$ cat config.mk
export PLATFORM = asap7
export DESIGN_NAME = lcd_pattern_gen
export DESIGN_NICKNAME = d
export VERILOG_FILES = /design/src/rtl/lcd_pkg.sv /design/src/rtl/lcd_pattern_rgb.sv /design/src/rtl/lcd_pattern_gen.sv
export SDC_FILE = /design/constraint.sdc
export NUM_CORES = 1
export LEC_CHECK = 0
export ABC_AREA = 1
export ABC_CLOCK_PERIOD_IN_PS = 890
export BUFFER_PORTS_ARGS = -buffer_cell BUFx2_ASAP7_75t_R
export CAP_MARGIN = 20
export CORE_MARGIN = 0.75
export CORE_UTILIZATION = 25
export CORNER = WC
export DETAILED_ROUTE_END_ITERATION = 8
export MAX_ROUTING_LAYER = M5
export SYNTH_ARGS = -nofsm -noshare
export SYNTH_HDL_FRONTEND = slang
export SYNTH_SLANG_ARGS = --single-unit
$ cat constraint.sdc
# times in ps, capacitances in fF
create_clock -name clk -period 890 [get_ports clk]
set_clock_uncertainty 15 [all_clocks]
set_input_delay 89 -clock clk [delete_from_list [all_inputs] [get_ports clk]]
set_output_delay 89 -clock clk [all_outputs]
set_load 0.5 [all_outputs]
$ cat src/rtl/lcd_pkg.sv
// Shared constants for the LCD pattern generator: pattern codes, colour-bar table
// and the per-channel width helper.
package lcd_pkg;

   localparam logic [1:0] MODE_BARS  = 2'd0;
   localparam logic [1:0] MODE_RAMP  = 2'd1;
   localparam logic [1:0] MODE_CHECK = 2'd2;
   localparam logic [1:0] MODE_MOVE  = 2'd3;

   localparam int COORD_W = 16;

   // {R,G,B} on/off per bar: white, yellow, cyan, green, magenta, red, blue, black
   localparam logic [2:0] BAR_RGB [8] = '{3'b111, 3'b110, 3'b011, 3'b010,
                                          3'b101, 3'b100, 3'b001, 3'b000};

   function automatic int chan_w(input int data_w, input int subpix);
      return (subpix == 1) ? data_w / 3 : data_w;
   endfunction

endpackage

$ cat src/rtl/lcd_pattern_rgb.sv
// Combinational test-pattern colour for one pixel coordinate, CW bits per channel.
// Zero latency; no flow control.
module lcd_pattern_rgb
   import lcd_pkg::*;
#(
   parameter int H_ACTIVE = 320,
   parameter int CW       = 8
)(
   input  logic [1:0]         i_mode,
   input  logic [COORD_W-1:0] i_x,
   input  logic [COORD_W-1:0] i_y,
   input  logic [7:0]         i_frame_cnt,
   output logic [3*CW-1:0]    o_rgb
);

   localparam int BAR_W = (H_ACTIVE / 8 > 0) ? H_ACTIVE / 8 : 1;

   logic [2:0]    w_bar_idx;
   logic [2:0]    w_mask;
   logic [7:0]    w_move;
   logic [CW-1:0] w_ramp;
   wire           w_unused = &{1'b0, i_y[COORD_W-1:5], i_y[3:0]};

   always_comb begin
      w_bar_idx = 3'd0;
      // Last bar keeps everything past 7*BAR_W, absorbing the remainder.
      for (int i = 1; i < 8; i++) begin
         if (32'(i_x) >= 32'(i * BAR_W)) w_bar_idx = 3'(i);
      end
      w_move = i_x[7:0] - i_frame_cnt;
      w_ramp = i_x[CW-1:0];
      w_mask = 3'b000;
      case (i_mode)
         MODE_BARS:  w_mask = BAR_RGB[w_bar_idx];
         MODE_CHECK: w_mask = (i_x[4] ^ i_y[4]) ? 3'b111 : 3'b000;
         MODE_MOVE:  w_mask = (w_move < 8'd16) ? 3'b111 : 3'b001;
         default:    w_mask = 3'b000;
      endcase
      if (i_mode == MODE_RAMP) o_rgb = {w_ramp, w_ramp, w_ramp};
      else                     o_rgb = {{CW{w_mask[2]}}, {CW{w_mask[1]}}, {CW{w_mask[0]}}};
   end

endmodule

$ cat src/rtl/lcd_pattern_gen.sv
// LCD raster timing plus test-pattern driver, serial (3 clk/pixel) or parallel RGB.
// All outputs registered, one cycle behind the counter state they decode.
module lcd_pattern_gen
   import lcd_pkg::*;
#(
   parameter int   H_ACTIVE = 320,
   parameter int   H_FP     = 20,
   parameter int   H_SYNC   = 30,
   parameter int   H_BP     = 38,
   parameter int   V_ACTIVE = 240,
   parameter int   V_FP     = 4,
   parameter int   V_SYNC   = 3,
   parameter int   V_BP     = 15,
   parameter int   DATA_W   = 8,
   parameter int   SUBPIX   = 3,
   parameter logic HS_POL   = 1'b0,
   parameter logic VS_POL   = 1'b0
)(
   input  logic              clk,
   input  logic              resetn,
   input  logic              enable,
   input  logic [1:0]        mode,
   output logic [DATA_W-1:0] lcd_dat,
   output logic              lcd_hsync,
   output logic              lcd_vsync,
   output logic              lcd_den,
   output logic              frame_start,
   output logic [7:0]        frame_cnt
);

   localparam int H_TOT = H_ACTIVE + H_FP + H_SYNC + H_BP;
   localparam int V_TOT = V_ACTIVE + V_FP + V_SYNC + V_BP;
   localparam int HC_W  = $clog2(H_TOT);
   localparam int VC_W  = $clog2(V_TOT);
   localparam int SP_W  = (SUBPIX > 1) ? $clog2(SUBPIX) : 1;
   localparam int CW    = chan_w(DATA_W, SUBPIX);

   logic [SP_W-1:0] r_sp;
   logic [HC_W-1:0] r_hc;
   logic [VC_W-1:0] r_vc;
   logic [1:0]      r_mode_q;

   logic [COORD_W-1:0] w_x, w_y;
   logic [3*CW-1:0]    w_rgb;
   logic [DATA_W-1:0]  w_dat;

   wire w_sp_wrap = (r_sp == SP_W'(SUBPIX - 1));
   wire w_hc_wrap = (r_hc == HC_W'(H_TOT - 1));
   wire w_vc_wrap = (r_vc == VC_W'(V_TOT - 1));
   wire w_fs      = (r_sp == '0) && (r_hc == '0) && (r_vc == '0);
   wire w_den     = (32'(r_hc) < 32'(H_ACTIVE)) && (32'(r_vc) < 32'(V_ACTIVE));
   wire w_hs_act  = (32'(r_hc) >= 32'(H_ACTIVE + H_FP)) &&
                    (32'(r_hc) <  32'(H_ACTIVE + H_FP + H_SYNC));
   wire w_vs_act  = (32'(r_vc) >= 32'(V_ACTIVE + V_FP)) &&
                    (32'(r_vc) <  32'(V_ACTIVE + V_FP + V_SYNC));

   // First pixel of a frame already uses the new mode/count so a frame never mixes patterns.
   wire [1:0] w_mode_eff = w_fs ? mode : r_mode_q;
   wire [7:0] w_fcnt_eff = w_fs ? frame_cnt + 8'd1 : frame_cnt;

   assign w_x = COORD_W'(r_hc);
   assign w_y = COORD_W'(r_vc);

   lcd_pattern_rgb #(
      .H_ACTIVE (H_ACTIVE),
      .CW       (CW)
   ) u_rgb (
      .i_mode      (w_mode_eff),
      .i_x         (w_x),
      .i_y         (w_y),
      .i_frame_cnt (w_fcnt_eff),
      .o_rgb       (w_rgb)
   );

   always_comb begin
      w_dat = '0;
      if (w_den) begin
         if (SUBPIX == 1)              w_dat = DATA_W'(w_rgb);
         else if (r_sp == '0)          w_dat = DATA_W'(w_rgb[2*CW +: CW]);
         else if (r_sp == SP_W'(1))    w_dat = DATA_W'(w_rgb[CW +: CW]);
         else                          w_dat = DATA_W'(w_rgb[0 +: CW]);
      end
   end

   always_ff @(posedge clk or negedge resetn) begin
      if (!resetn) begin
         r_sp        <= '0;
         r_hc        <= '0;
         r_vc        <= '0;
         r_mode_q    <= '0;
         lcd_dat     <= '0;
         lcd_den     <= 1'b0;
         lcd_hsync   <= ~HS_POL;
         lcd_vsync   <= ~VS_POL;
         frame_start <= 1'b0;
         frame_cnt   <= '0;
      end else if (!enable) begin
         r_sp        <= '0;
         r_hc        <= '0;
         r_vc        <= '0;
         lcd_dat     <= '0;
         lcd_den     <= 1'b0;
         lcd_hsync   <= ~HS_POL;
         lcd_vsync   <= ~VS_POL;
         frame_start <= 1'b0;
      end else begin
         if (w_sp_wrap) begin
            r_sp <= '0;
            if (w_hc_wrap) begin
               r_hc <= '0;
               r_vc <= w_vc_wrap ? '0 : r_vc + 1'b1;
            end else begin
               r_hc <= r_hc + 1'b1;
            end
         end else begin
            r_sp <= r_sp + 1'b1;
         end
         lcd_dat     <= w_dat;
         lcd_den     <= w_den;
         lcd_hsync   <= w_hs_act ? HS_POL : ~HS_POL;
         lcd_vsync   <= w_vs_act ? VS_POL : ~VS_POL;
         frame_start <= w_fs;
         if (w_fs) begin
            r_mode_q  <= mode;
            frame_cnt <= frame_cnt + 8'd1;
         end
      end
   end

endmodule

==> flow_metrics.py, run 1 <==
metrics = {
    "run_status": {
        "outcome": "finished clean",
    },
    "final_layout": {
        "diodes": 0,
        "seqCellArea_um2": 15.9,
        "mostFrequentLayoutCell": "INVx1",
        "fill_cells": 1062,
        "layout_common_cells": "INVx1 (67), NOR2x1 (44), OAI21x1 (43)",
        "multiInputGateArea_um2": 34.6,
        "area_growth_pct": 10.8,
        "layout-drive-gt1-share_pct": 22.9,
        "nets": 520,
    },
    "routing": {
        "final_antenna_net_count": 0,
        "wl_per_cell_um": 1.81,
        "drtIter0Drc": 46,
        "drt_pass1_iterations": 2,
        "vias": 3867,
        "drc": 0,
        "dr_wl_m4_um": 72,
        "wl_m3_um": 518,
        "drt-m2-wl_um": 531,
        "viasPerCell": 6.19,
        "finalWirelength_um": 1130,
    },
    "clocking": {
        "clk_pin_slew_worst_paths_ps": 37,
        "clock-root-buffer": "BUFx4",
        "cts_made_buffers": 5,
        "cts.sinks": 42,
        "postCtsHoldBufs": 0,
        "post_cts.repair.setup_buffers": 0,
        "clock_latency_ps": 83,
        "postCtsResizedCells": 0,
        "cts-htree-levels": 2,
        "cts_tree": "built",
        "clock_path_buffers": 2,
    },
    "synthesis": {
        "syn-cell-area_um2": 56.1,
        "synth_cell_types": 35,
        "avgSynthCellArea_um2": 0.124,
        "postSynthCellCount": 451,
        "ys.warnings.count": 1,
        "synth-seq-cells": 42,
        "ys_seq_area_share_pct": 28.4,
    },
    "sta": {
        "rsz0062_at_grt": "no",
        "layout_min_cycle_time_ps": 780,
        "hold_violations": 0,
        "slew_headroom_pct": 45.8,
        "timing.final.crit_share_pct": 87.7,
        "tns_ps": 0,
        "maxSlewViolCount": 0,
        "setup_viol": 0,
        "fin_ws_ps": 110,
        "worst_pin_slew_ps": 173,
        "timing.fmax_mhz": 1280,
    },
    "hold_path": {
        "hold_path.class": "in2async",
    },
    "critical_path": {
        "path_class": "reg2reg",
        "end_kind": "flip-flop",
        "required_ps": 929,
        "crit_arrival_ps": 820,
        "startpoint_type": "flip-flop",
        "worst-path-max-fanout": 11,
    },
    "place": {
        "globalplace.congestion": 0.622,
        "dp_hpwl_um": 914,
        "place_ws_ps": 114,
        "portBuffers": 24,
    },
    "grt": {
        "grt_pass1_vias": 3508,
        "grt_pass1_wl_um": 1810,
        "grt_remaining_overflow": 0,
        "grt_util_all_layers_pct": 6.91,
        "grt_max_degree": 25,
    },
    "run": {
        "cap_violations": 0,
    },
    "floorplan": {
        "ios": 25,
        "core_area_um2": 222,
        "rows": 55,
        "die_area_um2": 272,
        "initial_utilization_pct": 25.3,
        "die_width_um": 16.5,
        "die_h_um": 16.5,
    },
    "pwr": {
        "leakagePower_nw": 631,
        "power_density_nw_per_um2": 3180,
        "vdd_drop_max_mv": 0.929,
    },
}
-- per-stage QoR --
stage	util [%]	hold slack [ps]	area [um2]	std cells	power [mW]
after floorplan	-	31.2	57.9	492	0.159
after global placement	27.7	103	61.5	618	0.175
after detailed placement	27.7	103	61.5	618	0.175
after CTS	28.0	4.22	62.1	625	0.199
after global routing	28.0	4.20	62.1	625	0.206
final	28.0	4.12	62.1	625	0.197
-- worst paths after layout --
path,cells after the start,start,slack [ps],endpoint
max,16,r_sp[1]$_DFF_PN0_,110,lcd_dat[7]$_DFF_PN0_
min,1,resetn,4,lcd_dat[5]$_DFF_PN0_
max reg2reg,16,r_sp[1]$_DFF_PN0_,110,lcd_dat[7]$_DFF_PN0_
min reg2reg,2,frame_cnt[7]$_DFFE_PN0P_,102,frame_cnt[7]$_DFFE_PN0P_
max in group asynchronous,2,resetn,662,lcd_vsync$_DFF_PN1_
min in group clk,2,mode[0],23,r_mode_q[0]$_DFFE_PN0P_
-- cell families after synthesis --
| logic type | count (synthesis) | share of synthesized area, % |
|---|---|---|
| flops | 42 | 28.4 |
| xor+xnor | 12 | 3.46 |
| buf+inv | 92 | 9.80 |
| compound gates | 116 | 22.3 |
| other cells | 1 | 0.0780 |
| simple gates | 188 | 36.0 |
-- layout make-up --
type | count | share of cell area (%)
multi-input cells | 316 | 55.7
flip-flops and latches | 42 | 25.6
inverters | 76 | 5.70
well taps | 110 | 5.16
repair buffers | 32 | 3.75
tie cells | 42 | 2.96
clock buffers | 7 | 1.06
-- synth_stat cells --
library cell   n  area, um2
INVx1         67       2.93
NOR2x1        44       3.85
OAI21x1       43       5.02
DFFASRHQNx1   42       15.9
NAND2x1       39       3.41
AO21x1        31       2.71
AOI21x1       29       3.38
AND3x1        25       2.19
NOR2x2        17       2.48
NAND3x1       16       2.57
AND2x2        14       1.22
XOR2x2        11       1.76
NAND2x2       10       1.46
OA21x2         9      0.919
INVx2          7      0.408
OR3x1          7      0.612
BUFx4f         5      0.583
BUFx6f         5      0.729
BUFx2          4      0.292
NOR3x1         4      0.642
AND5x1         3      0.350
OA211x2        3      0.350
OR4x1          3      0.306
NAND3x2        2      0.583
AND2x4         1      0.146
AND2x6         1      0.175
AO32x1         1      0.117
BUFx12f        1      0.262
BUFx3          1     0.0875
INVx4          1     0.0875
INVx6          1      0.117
OR2x2          1     0.0875
OR4x2          1      0.117
TIEHIx1        1     0.0437
XOR2x1         1      0.175
-- report_power, final --
part / switching (mW) / internal (mW)
Sequential: 0.00728 / 0.0411
Clock: 0.0140 / 0.00967
Combinational: 0.0763 / 0.0483
-- flip-flops by register name (all words and copies together) (netlist names) --
| register | count |
|---|---|
| r_hc | 9 |
| lcd_vsync | 1 |
| lcd_hsync | 1 |
| lcd_dat | 8 |
| frame_cnt | 8 |
| r_sp | 2 |
| r_vc | 9 |
| r_mode_q | 2 |
| frame_start | 1 |
| lcd_den | 1 |
-- worst max-delay path, stage by stage (launching register included) --
cell	delay, ps
DFFASRHQNx1	133
NAND2x2	70
NOR2x2	49
NAND2x1	40
NOR2x2	38
AOI21x1	48
NOR2x2	40
NAND2x2	28
NAND3x1	27
OAI21x1	32
AND2x2	38
OAI21x1	15
NOR2x1	22
AOI21x1	24
NAND2x1	69
OAI21x1	41
NOR2x2	18
-- metal layers --
| layer | share of wire [%] | track usage [%] |
|---|---|---|
| M2 | 47 | 14.1 |
| M4 | 6.4 | 1.33 |
| M5 | 0.80 | 0.690 |
| M7 | 0 | - |
| M3 | 46 | 9.79 |
| M6 | 0 | - |
(Power assumes the default switching activity.)
==> run 2: changes to the inputs <==
CELL_PAD_IN_SITES_DETAIL_PLACEMENT = 2   (was default)
CELL_PAD_IN_SITES_GLOBAL_PLACEMENT = 2   (was default)
PLACE_DENSITY_LB_ADDON = 0.1   (was default)
==> run 2 against run 1 <==
  * Global-route usage is 2.0 points higher
  * Total power is 3.8% higher
  * Combinational power hardly changed
  * Hold slack better by 8.7 ps
  * Routed wire length is 28% higher
  * Clock power is 25% higher
  * Die area stayed put
  * First-iteration DRC count is 41% higher
  * Sequential power hardly changed
  * Cell count is 0.64% higher
  * Design area is 0.75% higher
  * Sequential share of layout area is 0.19 points lower
  * Largest power group unchanged
==> flow_metrics.py, run 2 (synthesized netlist as in run 1, its figures left out) <==
metrics = {
    "run_status": {
        "outcome": "finished clean",
    },
    "clocking": {
        "cts_tree": "built",
        "post_cts.repair.setup_buffers": 0,
        "cts.sinks": 42,
        "clock-root-buffer": "BUFx4",
        "clock_path_buffers": 2,
        "cts_made_buffers": 5,
        "postCtsHoldBufs": 1,
        "clock_latency_ps": 87,
        "clk_pin_slew_worst_paths_ps": 44,
        "postCtsResizedCells": 0,
        "cts-htree-levels": 2,
    },
    "sta": {
        "setup_viol": 0,
        "tns_ps": 0,
        "slew_headroom_pct": 38.7,
        "worst_pin_slew_ps": 196,
        "rsz0062_at_grt": "no",
        "timing.final.crit_share_pct": 88.8,
        "hold_ws_ps": 12.8,
        "timing.fmax_mhz": 1270,
        "hold_violations": 0,
        "layout_min_cycle_time_ps": 790,
        "maxSlewViolCount": 0,
    },
    "critical_path": {
        "path_class": "reg2reg",
        "slowest_stage": "DFFASRHQNx1",
        "ff2ff_setup_slack_ps": 100,
        "crit_arrival_ps": 836,
        "crit_top_cell": "NOR2x2",
        "cp_cell_sequence": "NAND2x2 -> NOR2x2 -> NAND2x1 -> NOR2x2 -> AOI21x1 -> NOR2x2 -> NAND2x2 -> NAND3x1 -> NOR2x1 -> OAI21x1 -> XOR2x1 -> NOR2x1 -> AOI21x1 -> NAND2x1 -> AOI21x1 -> NOR2x2",
        "crit_family": "simple AND/OR/NAND/NOR gates",
        "worst-path-max-fanout": 11,
        "slowest_delay_ps": 136,
        "required_ps": 935,
        "crit_buf_inv": 0,
        "startpoint_type": "flip-flop",
        "end_kind": "flip-flop",
    },
    "grt": {
        "grt_pass1_wl_um": 2250,
        "grt_remaining_overflow": 0,
        "grt_util_all_layers_pct": 8.94,
        "grt_max_degree": 28,
        "grt_pass1_vias": 3942,
    },
    "place": {
        "portBuffers": 24,
        "dp_hpwl_um": 1180,
        "place_area_um2": 61.6,
        "globalplace.congestion": 0.612,
    },
    "run": {
        "cap_violations": 0,
    },
    "pwr": {
        "power_density_nw_per_um2": 3270,
        "leakagePower_nw": 641,
        "vdd_drop_max_mv": 0.671,
        "power.total_mw": 0.205,
    },
    "floorplan": {
        "die_h_um": 16.5,
        "die_width_um": 16.5,
        "die_area_um2": 272,
        "ios": 25,
        "core_area_um2": 222,
        "initial_utilization_pct": 25.3,
        "rows": 55,
    },
    "final_layout": {
        "area_growth_pct": 11.6,
        "mostFrequentLayoutCell": "INVx1",
        "nets": 523,
        "reg_top3": "r_hc: 9 flops, r_vc: 9 flops",
        "final_area_um2": 62.6,
        "diodes": 0,
        "layout_common_cells": "INVx1 (67), NOR2x1 (44), OAI21x1 (43)",
        "post-route-util_pct": 28.2,
        "layout-drive-gt1-share_pct": 23.5,
    },
    "routing": {
        "wl_per_cell_um": 2.31,
        "viasPerCell": 6.28,
        "drc": 0,
        "drtIter0Drc": 65,
        "vias": 3953,
        "drt_pass1_iterations": 3,
        "final_antenna_net_count": 0,
        "finalWirelength_um": 1450,
    },
    "hold_path": {
        "hold_path.class": "in2reg",
    },
}
-- run 2: changes by cell type in the layout (fill, tap and decap cells not counted) --
| cell | delta |
|---|---|
| BUFx2 | +1 |
| INVx5 | +1 |
| INVx4 | +1 |
| BUFx10 | +1 |
-- run 2: where the power goes --
part           switching [mW]  internal, mW  leakage [nW]
logic                  0.0780        0.0484           539
registers             0.00713        0.0410          86.2
clock network          0.0169        0.0127          15.7
total                   0.102         0.102           641
-- run 2: path summary, 6_finish.rpt --
check,start,endpoint,depth (start not counted)
max,r_sp[1]$_DFF_PN0_,lcd_dat[7]$_DFF_PN0_,16
min,mode[0],r_mode_q[0]$_DFFE_PN0P_,2
max reg2reg,r_sp[1]$_DFF_PN0_,lcd_dat[7]$_DFF_PN0_,16
min reg2reg,r_mode_q[1]$_DFFE_PN0P_,r_mode_q[1]$_DFFE_PN0P_,2
max in group asynchronous,resetn,lcd_hsync$_DFF_PN1_,3
min in group asynchronous,resetn,r_vc[3]$_DFFE_PN0P_,2
-- run 2: per-layer routing --
metal / up-vias / GRT usage (%) / routed length [um] / share of wire, %
M3: 94 / 14.2 / 735 / 51
M2: 2304 / 16.4 / 656 / 45
M4: 15 / 1.43 / 44 / 3.0
M1: 1540 / - / - / -
M6: 0 / - / 0 / 0
M7: - / - / 0 / 0
M5: 0 / 1.12 / 18 / 1.2
-- run 2: final cells by class --
| class | count | area (um2) |
|---|---|---|
| tie cells | 42 | 1.84 |
| inverters | 76 | 3.54 |
| multi-input cells | 316 | 34.6 |
| clock inverters | 2 | 0.190 |
| clock buffers | 6 | 0.714 |
| flip-flops and latches | 42 | 15.9 |
| well taps | 110 | 3.21 |
| repair buffers | 35 | 2.55 |
| fillers | 1249 | 160 |
-- run 2: through the flow --
step	setup WS [ps]	std cells
finish	99.8	629
detailed placement	98.5	620
CTS	93.6	629
global route	63.0	629
global placement	112	620
floorplan	202	492
==> run 3: changes to the inputs <==
ABC_CLOCK_PERIOD_IN_PS = 836   (was 890)
clock period = 836 ps   (was 890 ps; I/O delays follow)
==> run 3 against run 2 <==
  * Critical path type unchanged
  * Largest power group unchanged
  * Register-to-register slack worse by 14 ps
  * Core utilization grew 0.066 points
  * Design area up 0.23%
==> flow_metrics.py, run 3 (synthesized netlist as in run 1, its figures left out) <==
metrics = {
    "run_status": {
        "outcome": "finished clean",
    },
    "routing": {
        "wl_per_cell_um": 2.35,
        "dr_wl_m4_um": 51,
        "drc": 0,
        "drt_pass1_iterations": 4,
        "wl_m3_um": 747,
        "vias": 3899,
        "drt-m2-wl_um": 672,
        "finalWirelength_um": 1490,
        "drtIter0Drc": 46,
        "final_antenna_net_count": 0,
        "viasPerCell": 6.18,
    },
    "final_layout": {
        "mostFrequentLayoutCell": "INVx1",
        "nets": 525,
        "layout-drive-gt1-share_pct": 23.8,
        "diodes": 0,
        "layout_common_cells": "INVx1 (67), NOR2x1 (44), OAI21x1 (43)",
        "area_growth_pct": 11.9,
        "reg_top3": "r_hc: 9 flops, r_vc: 9 flops",
        "fill_cells": 1225,
        "multiInputGateArea_um2": 34.6,
        "seqCellArea_um2": 15.9,
        "finalNonFillerCells": 631,
    },
    "critical_path": {
        "required_ps": 882,
        "cp_cell_sequence": "NAND2x2 -> NOR2x2 -> NAND2x1 -> NOR2x2 -> AOI21x1 -> NOR2x2 -> NAND2x2 -> NAND3x1 -> OAI21x1 -> AND2x2 -> OAI21x1 -> NOR2x1 -> AOI21x1 -> NAND2x1 -> AOI21x1 -> NOR2x2",
        "slowest_stage": "DFFASRHQNx1",
        "slowest_delay_ps": 115,
        "end_kind": "flip-flop",
        "crit_buf_inv": 0,
        "worst-path-max-fanout": 11,
        "startpoint_type": "flip-flop",
        "crit_arrival_ps": 796,
        "crit_top_cell": "NOR2x2",
        "ff2ff_setup_slack_ps": 86,
        "path_class": "reg2reg",
        "timing.rr.start": "r_sp[0]$_DFF_PN0_",
        "worstRegToRegCells": 16,
        "timing.rr.end": "lcd_dat[1]$_DFF_PN0_",
        "crit_family": "simple AND/OR/NAND/NOR gates",
    },
    "pwr": {
        "vdd_drop_max_mv": 0.774,
        "power_density_nw_per_um2": 3490,
        "power.total_mw": 0.219,
        "leakagePower_nw": 644,
    },
    "place": {
        "globalplace.congestion": 0.576,
        "dp_cells": 623,
        "dp_hpwl_um": 1190,
        "portBuffers": 24,
    },
    "sta": {
        "timing.fmax_mhz": 1330,
        "setup_viol": 0,
        "rsz0062_at_grt": "no",
        "hold_violations": 0,
        "hold_ws_ps": 6.68,
        "layout_min_cycle_time_ps": 750,
        "timing.final.crit_share_pct": 89.7,
        "tns_ps": 0,
        "slew_headroom_pct": 32.7,
        "maxSlewViolCount": 0,
        "worst_pin_slew_ps": 215,
    },
    "clocking": {
        "cts_tree": "built",
        "post_cts.repair.setup_buffers": 0,
        "postCtsHoldBufs": 0,
        "cts-htree-levels": 2,
        "clock_latency_ps": 87,
        "postCtsResizedCells": 0,
        "cts_made_buffers": 5,
        "clock_path_buffers": 2,
        "clk_pin_slew_worst_paths_ps": 45,
        "clock-root-buffer": "BUFx4",
        "cts.sinks": 42,
    },
    "hold_path": {
        "timing.hold.worst.start": "mode[0]",
        "whs_path_depth": 2,
        "worstHoldEndpoint": "r_mode_q[0]$_DFFE_PN0P_",
        "hold_path.class": "in2reg",
    },
    "grt": {
        "grt_remaining_overflow": 0,
        "grt_pass1_wl_um": 2270,
        "grt_util_all_layers_pct": 9.13,
        "grt_pass1_vias": 3936,
        "grt_max_degree": 29,
    },
    "floorplan": {
        "core_area_um2": 222,
        "ios": 25,
        "die_area_um2": 272,
        "initial_utilization_pct": 25.3,
        "rows": 55,
        "die_width_um": 16.5,
        "die_h_um": 16.5,
    },
    "run": {
        "cap_violations": 0,
    },
}
==> run 3: changes by cell type in the layout (fill, tap and decap cells not counted) <==
cell	delta
BUFx2	+2
==> run 3: report_power, final <==
part	internal, mW	total, mW	switching, mW	leakage (nW)
Combinational	0.0517	0.135	0.0832	542
Sequential	0.0437	0.0515	0.00772	86.2
Clock	0.0135	0.0321	0.0185	15.7
Total	0.109	0.219	0.109	644
==> run 3: routing by layer <==
| layer | vias to the layer above | part of all wire, % | track usage [%] |
|---|---|---|---|
| M1 | 1544 | - | - |
| M2 | 2257 | 45 | 16.6 |
| M3 | 87 | 50 | 14.6 |
| M4 | 11 | 3.4 | 1.62 |
| M5 | 0 | 0.88 | 0.966 |
| M6 | 0 | 0 | - |
| M7 | - | 0 | - |
==> run 3: stage by stage <==
stage | setup slack (ps) | area (um2) | utilization, %
global route | 47.9 | 62.7 | 28.2
CTS | 76.8 | 62.7 | 28.2
global placement | 86.4 | 61.8 | 27.8
floorplan | 148 | 57.9 | -
detailed placement | 79.9 | 61.8 | 27.8
finish | 86.1 | 62.7 | 28.2
==> run 3: how the worst max path moves through the flow <==
stage / startpoint / end / slack [ps] / cells past startpoint
after detailed placement: r_sp[0]$_DFF_PN0_ / lcd_dat[1]$_DFF_PN0_ / 80 / 16
after floorplan: r_sp[1]$_DFF_PN0_ / lcd_dat[0]$_DFF_PN0_ / 148 / 16
final: r_sp[0]$_DFF_PN0_ / lcd_dat[1]$_DFF_PN0_ / 86 / 16
after global placement: r_sp[0]$_DFF_PN0_ / lcd_dat[2]$_DFF_PN0_ / 86 / 16
after global routing: r_sp[1]$_DFF_PN0_ / lcd_dat[7]$_DFF_PN0_ / 48 / 16
after CTS: r_sp[1]$_DFF_PN0_ / lcd_dat[7]$_DFF_PN0_ / 77 / 16
==> run 3: final cells by class <==
class	instances	share of cell area, %
Clock buffer	6	1.14
Tie cell	42	2.93
Inverter	76	5.65
Tap cell	110	5.11
Sequential cell	42	25.4
Clock inverter	2	0.302
Multi-Input combinational cell	316	55.2
Timing Repair Buffer	37	4.30
